File: src/rtl/latch_sequencer.sv
// latch_sequencer: presents a data word on the bus and strobes one of N_LATCH latch enables with SETUP/LATCH/HOLD timing.
// Latency: accept at edge T -> SETUP from T+1, LATCH from T+S+1, HOLD from T+S+L+1; every output is a flop.
// Backpressure: in_ready low while busy; with LATCH_SEQ_BUF_EN defined a one-entry buffer holds one more word.
module latch_sequencer #(
  parameter int DATA_W    = 8,
  parameter int N_LATCH   = 8,
  parameter int SEL_W     = 3,
  parameter int SETUP_CYC = 1,
  parameter int LATCH_CYC = 2,
  parameter int HOLD_CYC  = 1
) (
  input  logic              clk,
  input  logic              rst_n,
  input  logic              in_valid,
  output logic              in_ready,
  input  logic [SEL_W-1:0]  in_sel,
  input  logic [DATA_W-1:0] in_data,
  output logic [DATA_W-1:0] data_out,
  output logic [N_LATCH-1:0] latch_out,
  output logic              idle,
  output logic              done,
  output logic              err
);

  typedef enum logic [1:0] {S_IDLE, S_SETUP, S_LATCH, S_HOLD} state_t;

  localparam int MAX_SL  = (SETUP_CYC > LATCH_CYC) ? SETUP_CYC : LATCH_CYC;
  localparam int MAX_CYC = (MAX_SL > HOLD_CYC) ? MAX_SL : HOLD_CYC;
  localparam int CNT_W   = $clog2(MAX_CYC + 1);

  localparam logic [CNT_W-1:0] SETUP_LD = CNT_W'(SETUP_CYC - 1);
  localparam logic [CNT_W-1:0] LATCH_LD = CNT_W'(LATCH_CYC - 1);
  localparam logic [CNT_W-1:0] HOLD_LD  = CNT_W'(HOLD_CYC - 1);

  state_t              state_q, state_d;
  logic [CNT_W-1:0]    cnt_q, cnt_d;
  logic [SEL_W-1:0]    sel_q, sel_d;
  logic [DATA_W-1:0]   wdata_q, wdata_d;

  logic [DATA_W-1:0]   data_out_q, data_out_d;
  logic [N_LATCH-1:0]  latch_out_q, latch_out_d;
  logic                idle_q, idle_d;
  logic                done_q, done_d;
  logic                err_q, err_d;
  logic                in_ready_q, in_ready_d;

`ifdef LATCH_SEQ_BUF_EN
  logic                buf_full_q, buf_full_d;
  logic [SEL_W-1:0]    buf_sel_q, buf_sel_d;
  logic [DATA_W-1:0]   buf_data_q, buf_data_d;
`endif

  logic accept;
  assign accept = in_valid && in_ready_q;

  // Select values past the last latch line still run the full timing but never strobe.
  function automatic logic sel_ok(input logic [SEL_W-1:0] s);
    return 32'(s) < 32'(N_LATCH);
  endfunction

  // State register: FSM, phase counter, working word, optional buffer and registered outputs.
  always_ff @(posedge clk) begin
    if (!rst_n) begin
      state_q     <= S_IDLE;
      cnt_q       <= '0;
      sel_q       <= '0;
      wdata_q     <= '0;
      data_out_q  <= '0;
      latch_out_q <= '0;
      idle_q      <= 1'b1;
      done_q      <= 1'b0;
      err_q       <= 1'b0;
      in_ready_q  <= 1'b0;
`ifdef LATCH_SEQ_BUF_EN
      buf_full_q  <= 1'b0;
      buf_sel_q   <= '0;
      buf_data_q  <= '0;
`endif
    end else begin
      state_q     <= state_d;
      cnt_q       <= cnt_d;
      sel_q       <= sel_d;
      wdata_q     <= wdata_d;
      data_out_q  <= data_out_d;
      latch_out_q <= latch_out_d;
      idle_q      <= idle_d;
      done_q      <= done_d;
      err_q       <= err_d;
      in_ready_q  <= in_ready_d;
`ifdef LATCH_SEQ_BUF_EN
      buf_full_q  <= buf_full_d;
      buf_sel_q   <= buf_sel_d;
      buf_data_q  <= buf_data_d;
`endif
    end
  end

  // Next state: walk SETUP -> LATCH -> HOLD, reloading the single counter on each phase entry.
  always_comb begin
    state_d = state_q;
    cnt_d   = cnt_q;
    sel_d   = sel_q;
    wdata_d = wdata_q;
`ifdef LATCH_SEQ_BUF_EN
    buf_full_d = buf_full_q;
    buf_sel_d  = buf_sel_q;
    buf_data_d = buf_data_q;
    // A word arriving while busy parks in the buffer; the HOLD exit below may claim it directly.
    if (accept && (state_q != S_IDLE)) begin
      buf_full_d = 1'b1;
      buf_sel_d  = in_sel;
      buf_data_d = in_data;
    end
`endif
    case (state_q)
      S_IDLE: begin
        if (accept) begin
          state_d = S_SETUP;
          cnt_d   = SETUP_LD;
          sel_d   = in_sel;
          wdata_d = in_data;
        end
      end
      S_SETUP: begin
        if (cnt_q == '0) begin
          state_d = S_LATCH;
          cnt_d   = LATCH_LD;
        end else begin
          cnt_d = cnt_q - CNT_W'(1);
        end
      end
      S_LATCH: begin
        if (cnt_q == '0) begin
          state_d = S_HOLD;
          cnt_d   = HOLD_LD;
        end else begin
          cnt_d = cnt_q - CNT_W'(1);
        end
      end
      S_HOLD: begin
        if (cnt_q == '0) begin
`ifdef LATCH_SEQ_BUF_EN
          if (buf_full_q) begin
            state_d    = S_SETUP;
            cnt_d      = SETUP_LD;
            sel_d      = buf_sel_q;
            wdata_d    = buf_data_q;
            buf_full_d = 1'b0;
          end else if (accept) begin
            // Word offered in the very last HOLD cycle goes straight to SETUP.
            state_d    = S_SETUP;
            cnt_d      = SETUP_LD;
            sel_d      = in_sel;
            wdata_d    = in_data;
            buf_full_d = 1'b0;
          end else begin
            state_d = S_IDLE;
          end
`else
          state_d = S_IDLE;
`endif
        end else begin
          cnt_d = cnt_q - CNT_W'(1);
        end
      end
      default: state_d = S_IDLE;
    endcase
  end

  // Outputs are computed from the next state so they register in step with the FSM.
  always_comb begin
    data_out_d  = (state_d != S_IDLE) ? wdata_d : '0;
    latch_out_d = '0;
    if ((state_d == S_LATCH) && sel_ok(sel_d)) begin
      latch_out_d = N_LATCH'(1) << sel_d;
    end
    done_d = (state_d == S_HOLD) && (cnt_d == '0);
    err_d  = accept && !sel_ok(in_sel);
`ifdef LATCH_SEQ_BUF_EN
    idle_d     = (state_d == S_IDLE) && !buf_full_d;
    in_ready_d = !buf_full_d;
`else
    idle_d     = (state_d == S_IDLE);
    in_ready_d = (state_d == S_IDLE);
`endif
  end

  assign in_ready  = in_ready_q;
  assign data_out  = data_out_q;
  assign latch_out = latch_out_q;
  assign idle      = idle_q;
  assign done      = done_q;
  assign err       = err_q;

endmodule

File: config.mk
export PLATFORM = ihp-sg13g2
export DESIGN_NAME = latch_sequencer
export DESIGN_NICKNAME = d
export VERILOG_FILES = /design/src/rtl/latch_sequencer.sv
export SDC_FILE = /design/constraint.sdc
export NUM_CORES = 1
export LEC_CHECK = 0
export BUFFER_PORTS_ARGS = -buffer_cell sg13g2_buf_2
export CAP_MARGIN = 20
export CORE_MARGIN = 25
export CORE_UTILIZATION = 58
export DETAILED_ROUTE_END_ITERATION = 10
export HOLD_SLACK_MARGIN = 0.02
export PLACE_DENSITY = 0.86
export REMOVE_ABC_BUFFERS = 1
export SLEW_MARGIN = 20
export SYNTH_ARGS = -nofsm -noshare
export SYNTH_HDL_FRONTEND = slang
export SYNTH_SLANG_ARGS = --single-unit
File: constraint.sdc
create_clock -name clk -period 2.4 [get_ports clk]
set_input_delay 0 -clock clk [delete_from_list [all_inputs] [get_ports clk]]
set_output_delay 0 -clock clk [all_outputs]
set_load 0.005 [all_outputs]
==> summary.md, run 1 <==
| Metric | Value |
|---|---|
| Status | `finished, final reports clean` |
| Final worst-path cycle share | `0.521` |
| Vias in the first global route | `1066` |
| Most frequent cells in the layout | `buf_2 (41), dfrbpq_1 (34), tiehi (34)` |
| Global route hottest layer | `Metal2` |
| Most common cell after layout, fill and taps aside | `buf_2` |
| Area Overhead vs Synth | `23.6%` |
| Vias | `1052` |
| Clock-pin slew on the worst setup and hold paths | `0.06 ns` |
| Sequential power share | `0.622` |
| CP Cell Sequence | `or2_1 > nor2_1 > buf_1 > mux2_1 > and3_1` |
| Cell Pwr Density | `442 nW/um2` |
| Fraction of layout cells with a size suffix above 1 | `0.199` |
| Global placement routability congestion | `0.513` |
| Clock root buffer master | `buf_2` |
| Pins over their fanout limit | `0` |
| CP startpoint | `state_q[1]$_SDFF_PN0_` |
| Initial antenna violation count | `0` |
| Max-slew violation count | `0` |
| Avg Cell Area, Syn | `21.1 um2` |
| WL per Instance | `21.3 um` |
| Dpl ws | `1.18 ns` |
| Slowest Stage Delay on Critical Path | `0.25 ns` |
| IO Port Bufs | `32` |
| Critical path peak fanout | `8` |
| Worst reg2reg path startpoint | `state_q[1]$_SDFF_PN0_` |
| Critical path's top delay family | `simple AND/OR/NAND/NOR gates` |
| Comb pwr share | `0.237` |
| Worst path arrival time | `1.37 ns` |
| Area of the core | `4350 um2` |
| Skew final | `0.00716 ns` |
| Cell Area, Synth | `2700 um2` |
| Hold WC Path Type | `in2reg` |
| Slew headroom | `0.885` |
| Global Route Metal3 Usage | `0.0591` |
| Metal4 Track Usage GR | `0.00100` |
| Metal4 routed WL | `115 um` |
| Rows | `17` |
| Synth unique cells | `27` |
| H-tree Lvls | `3` |
| Routed WL | `4500 um` |
| FF-to-FF setup slack | `1.15 ns` |
| Crit-path slowest cell | `buf_1` |
| Leakage | `83.4 nW` |
| Routed wl Metal3 | `1710 um` |
| Die Width | `118 um` |
| RSZ-0062 raised after global routing | `no` |
| CTS Buffer Depth | `2` |
| R2r worst-path depth | `5` |
| Pint | `0.00113 W` |
| CTS buffer count | `9` |
| GRT overflow | `0` |
| CTS tree | `built` |
| Final min period | `1.25 ns` |
| Setup violators final | `0` |
| Final ANT Viol Nets | `0` |
| Maximum vdd drop | `0.00344 V` |
| Seq/Total Area, Yosys | `0.617` |
| Mapped Cells | `128` |
| Synth Flop Type | `dfrbpq_1` |
| Worst Path Buf+Inv | `1` |
| Post-CTS setup buffers | `0` |
| Worst r2r dst | `data_out[1]$_SDFF_PN0_` |
| Synth warn | `1` |
| Net switching power | `0.000345 W` |
| Die area | `14000 um2` |
| Vias/cell | `4.99` |
| Metal2 WL | `2680 um` |
| Post-cts resize count | `0` |
| Crit path capture type | `register` |
| First-pass GRT wire length | `7030 um` |
| Hold Fails Final Rpt | `0` |
| Critical path class | `reg2reg` |
| Estimated wirelength of the detail-placed design | `3510 um` |
| Final Net Count | `221` |
| Total power | `0.00148 W` |
| Final worst slack | `1.15 ns` |
| 1st-iter DRT viols | `102` |
| Initial Utilization | `0.621` |
| Crit path depth | `5` |
| Slew @ Worst Pin | `0.288 ns` |
| Hold-fix buffers at CTS | `4` |
| I/O pin count | `34` |
| Worst-Skew Late Latency | `0.23 ns` |
| N_diodes | `0` |
| DRT Pass-1 Iters | `4` |
| Die Height | `118 um` |
| GRT Overall Usage | `0.0478` |
| Clock share of power | `0.140` |
| Clock sinks | `34` |
| Yosys reg bits | `34` |
| Critical path startpoint category | `register` |
| End point of the critical path | `data_out[1]$_SDFF_PN0_` |
| Number of remaining DRC errors | `0` |
| Sw Ratio | `0.233` |
| Largest net degree at the start of global routing | `9` |
| GR Util Metal2 | `0.141` |
| Max Fclk | `0.800 GHz` |
| TAP cells | `0` |
| Fin Setup TNS | `0 ns` |
| Total of max-cap violations | `0` |
| Critical Path RT | `2.52 ns` |
## registers in the layout (all words and copies together) (netlist names), 2 cells and up
name / count
cnt_q: 2
data_out: 8
latch_out: 8
sel_q: 3
state_q: 2
wdata_q: 8
## cell families (layout without fill, tap and decap cells)
group / Yosys count / in the layout / share of synthesized area
flip-flops: 34 / 34 / 0.617
multiplexers: 10 / 10 / 0.0672
AO/OA/AOI/OAI: 14 / 14 / 0.0557
XOR/XNOR: 2 / 2 / 0.0107
buffers and inverters: 11 / 61 / 0.0504
AND/OR/NAND/NOR: 55 / 55 / 0.194
other: 2 / 35 / 0.00537
## power by group through the flow
stage | Combinational [W] | Clock [W] | Sequential (W)
CTS | 0.000350 | 0.000217 | 0.000918
detailed placement | 0.000344 | 0 | 0.000932
global placement | 0.000332 | 0 | 0.000929
global route | 0.000390 | 0.000242 | 0.000925
floorplan | 0.000223 | 0 | 0.000939
finish | 0.000350 | 0.000207 | 0.000920
## worst reg2reg max path, stage by stage, from the launching register on
cell	delay [ns]
dfrbpq_1	0.24
or2_1	0.17
nor2_1	0.16
buf_1	0.25
mux2_1	0.22
and3_1	0.09
## area by class of cell
class	instances	area [um2]
Clock buffer	9	81.6
Fill cell	177	1010
Timing Repair Buffer	42	399
Clock inverter	6	32.7
Tie cell	35	254
Inverter	4	21.8
Sequential cell	34	1670
Multi-Input combinational cell	81	885
## per-stage QoR
stage	std cells	hold slack (ns)	cell area, um2	util
global route	211	0.0266	3340	0.768
global placement	192	0.194	3160	0.727
detailed placement	192	0.211	3160	0.727
floorplan	154	0.0643	2830	-
finish	211	0.0476	3340	0.768
CTS	211	0.0350	3340	0.768
## worst min path at each step
| stage | slack [ns] | cells after the start | endpoint | start |
|---|---|---|---|---|
| global route | 0.03 | 3 | wdata_q[6]$_SDFF_PN0_ | in_data[6] |
| global placement | 0.19 | 2 | idle$_SDFF_PN1_ | rst_n |
| CTS | 0.04 | 3 | wdata_q[5]$_SDFF_PN0_ | in_data[5] |
| floorplan | 0.06 | 1 | idle$_SDFF_PN1_ | rst_n |
| detailed placement | 0.21 | 2 | idle$_SDFF_PN1_ | rst_n |
| finish | 0.05 | 3 | wdata_q[1]$_SDFF_PN0_ | in_data[1] |
## layer usage
| layer | up-vias | share of wire |
|---|---|---|
| Metal1 | 586 | - |
| Metal2 | 441 | 0.60 |
| Metal3 | 25 | 0.38 |
| Metal4 | 0 | 0.026 |
| Metal5 | - | 0 |
## cells in the mapped netlist, types with 3 or more instances
library cell	count	area share
nor2_1	7	0.019
a21oi_1	6	0.020
nand3_1	3	0.010
mux2_1	10	0.067
o21ai_1	3	0.010
and4_1	3	0.016
dfrbpq_1	34	0.62
buf_1	3	0.0081
and3_1	8	0.038
inv_1	4	0.0081
a221oi_1	4	0.021
nand2_1	7	0.019
nor3_1	4	0.013
and2_1	17	0.057
Power figures use the tool's default switching activity.
==> run 2: changes to the inputs <==
--- a/config.mk
+++ b/config.mk
@@ -8,10 +8,10 @@
 export BUFFER_PORTS_ARGS = -buffer_cell sg13g2_buf_2
 export CAP_MARGIN = 20
 export CORE_MARGIN = 25
-export CORE_UTILIZATION = 58
+export CORE_UTILIZATION = 48
 export DETAILED_ROUTE_END_ITERATION = 10
 export HOLD_SLACK_MARGIN = 0.02
-export PLACE_DENSITY = 0.86
+export PLACE_DENSITY = 0.76
 export REMOVE_ABC_BUFFERS = 1
 export SLEW_MARGIN = 20
 export SYNTH_ARGS = -nofsm -noshare
==> constraint.sdc (replaced) <==
create_clock -name clk -period 1.05 [get_ports clk]
set_input_delay 0 -clock clk [delete_from_list [all_inputs] [get_ports clk]]
set_output_delay 0 -clock clk [all_outputs]
set_load 0.005 [all_outputs]
==> summary.md, run 2 (synthesis gave the netlist of run 1 again) <==
| Metric | Value |
|---|---|
| Status | `finished, final reports clean` |
| Clock root buffer master | `buf_4` |
| Vias/cell | `4.86` |
| Leakage | `133 nW` |
| DRT Pass-1 Iters | `4` |
| Hold path depth | `3` |
| Initial Utilization | `0.506` |
| Vias | `1109` |
| Dpl ws | `-0.0103 ns` |
| H-tree Lvls | `3` |
| Initial antenna violation count | `0` |
| Crit-path slowest cell | `dfrbpq_2` |
| Rows | `19` |
| FF-to-FF setup slack | `0.03 ns` |
| Skew final | `0.00446 ns` |
| Clock sinks | `34` |
| Most frequent cells in the layout | `buf_2 (38), tiehi (34), dfrbpq_1 (32)` |
| Slew @ Worst Pin | `0.221 ns` |
| Vias in the first global route | `1139` |
| Maximum vdd drop | `0.00944 V` |
| Total of max-cap violations | `0` |
| Max-slew violation count | `0` |
| Pins over their fanout limit | `0` |
| Setup violators final | `0` |
| Die Height | `125 um` |
| Hold Fails Final Rpt | `0` |
| Die Width | `125 um` |
| Estimated wirelength of the detail-placed design | `3480 um` |
| 1st-iter DRT viols | `84` |
| Routed WL | `4650 um` |
| Total power | `0.00371 W` |
| R2r worst-path depth | `5` |
| Clock-pin slew on the worst setup and hold paths | `0.04 ns` |
| Final worst-path cycle share | `0.967` |
| TAP cells | `0` |
| CP startpoint | `state_q[0]$_SDFF_PN0_` |
| Critical path peak fanout | `5` |
| Area of the core | `5340 um2` |
| Crit path capture type | `register` |
| Critical path class | `reg2reg` |
| Final Net Count | `238` |
| CTS buffer count | `9` |
| CTS tree | `built` |
| Slew headroom | `0.912` |
| Number of remaining DRC errors | `0` |
| Final worst slack | `0.0348 ns` |
| I/O pin count | `34` |
| Final min period | `1.02 ns` |
| GRT Overall Usage | `0.0431` |
| Area Overhead vs Synth | `31.2%` |
| CTS Buffer Depth | `2` |
| GRT overflow | `0` |
| Critical path startpoint category | `register` |
| Critical Path RT | `1.15 ns` |
| Worst reg2reg path startpoint | `state_q[0]$_SDFF_PN0_` |
| IO Port Bufs | `32` |
| Largest net degree at the start of global routing | `9` |
| Worst path arrival time | `1.11 ns` |
| CP Cell Sequence | `or2_1 > buf_2 > o21ai_1 > and2_2 > and4_1` |
| Global placement routability congestion | `0.519` |
| Worst-Skew Late Latency | `0.22 ns` |
| Cell Pwr Density | `1050 nW/um2` |
| Fraction of layout cells with a size suffix above 1 | `0.241` |
| Die area | `15600 um2` |
| Final ANT Viol Nets | `0` |
| Hold Startpoint | `in_data[7]` |
| Most common cell after layout, fill and taps aside | `buf_2` |
| First-pass GRT wire length | `7260 um` |
| Fillers | `262` |
| Max Fclk | `0.985 GHz` |
| WL per Instance | `20.4 um` |
| Slowest Stage Delay on Critical Path | `0.20 ns` |
| RSZ-0062 raised after global routing | `yes` |
| Hold WC Path Type | `in2reg` |
| N_diodes | `0` |
==> run 2: path summary, 6_finish.rpt <==
kind                                                 to
worst max-delay path            latch_out[4]$_SDFF_PN0_
worst min-delay path              wdata_q[7]$_SDFF_PN0_
worst max register to register  latch_out[4]$_SDFF_PN0_
worst min register to register          done$_SDFF_PN0_
==> run 2: final cells by class <==
type,count,area (um2),share of cell area
sequential,34,1670,0.471
multi-input combinational,81,896,0.253
timing repair buffer,59,541,0.153
tie,35,254,0.0716
clock buffer,9,131,0.0368
clock inverter,6,32.7,0.00921
inverter,4,21.8,0.00614
==> run 2: per-layer routing <==
metal | GRT usage | wire [um] | part of all wire
Metal5 | 0 | 0 | 0
Metal4 | 0 | 158 | 0.034
Metal3 | 0.0590 | 1770 | 0.38
Metal2 | 0.121 | 2710 | 0.58
==> run 2: power breakdown <==
group	total (W)	switching (W)	internal, W
Sequential	0.00211	0.0000665	0.00205
Clock	0.000634	0.000304	0.000331
Combinational	0.000959	0.000473	0.000486
Total	0.00371	0.000843	0.00287
==> run 2: worst max-delay path: cells and delay by family (launching register included) <==
kind | cells | cell delay [ns]
AOI/OAI and AO/OA | 1 | 0.15
buffers and inverters | 1 | 0.09
DFF | 1 | 0.20
and+or+nand+nor | 3 | 0.45
==> run 2: through the flow <==
step,instances,utilization,cell area (um2),hold WS (ns),setup TNS [ns]
CTS,220,0.649,3470,0.0383,0
finish,228,0.663,3550,0.0595,0
detailed placement,201,0.607,3240,0.192,-0.0103
global placement,201,0.607,3240,0.187,0
global route,228,0.663,3550,0.0484,-0.132
floorplan,154,-,2830,0.0643,-2.43
==> run 2: repair_timing <==
| action | 4_1_cts | 5_1_grt |
|---|---|---|
| gates resized for setup | 0 | 10 |
| setup endpoints to repair | 1 | 24 |
| hold buffers | 3 | 0 |
| setup buffers | 1 | 8 |
| gates cloned | 0 | 0 |
| pin swaps | 1 | 15 |
| endpoints found under the hold margin | 5 | 0 |
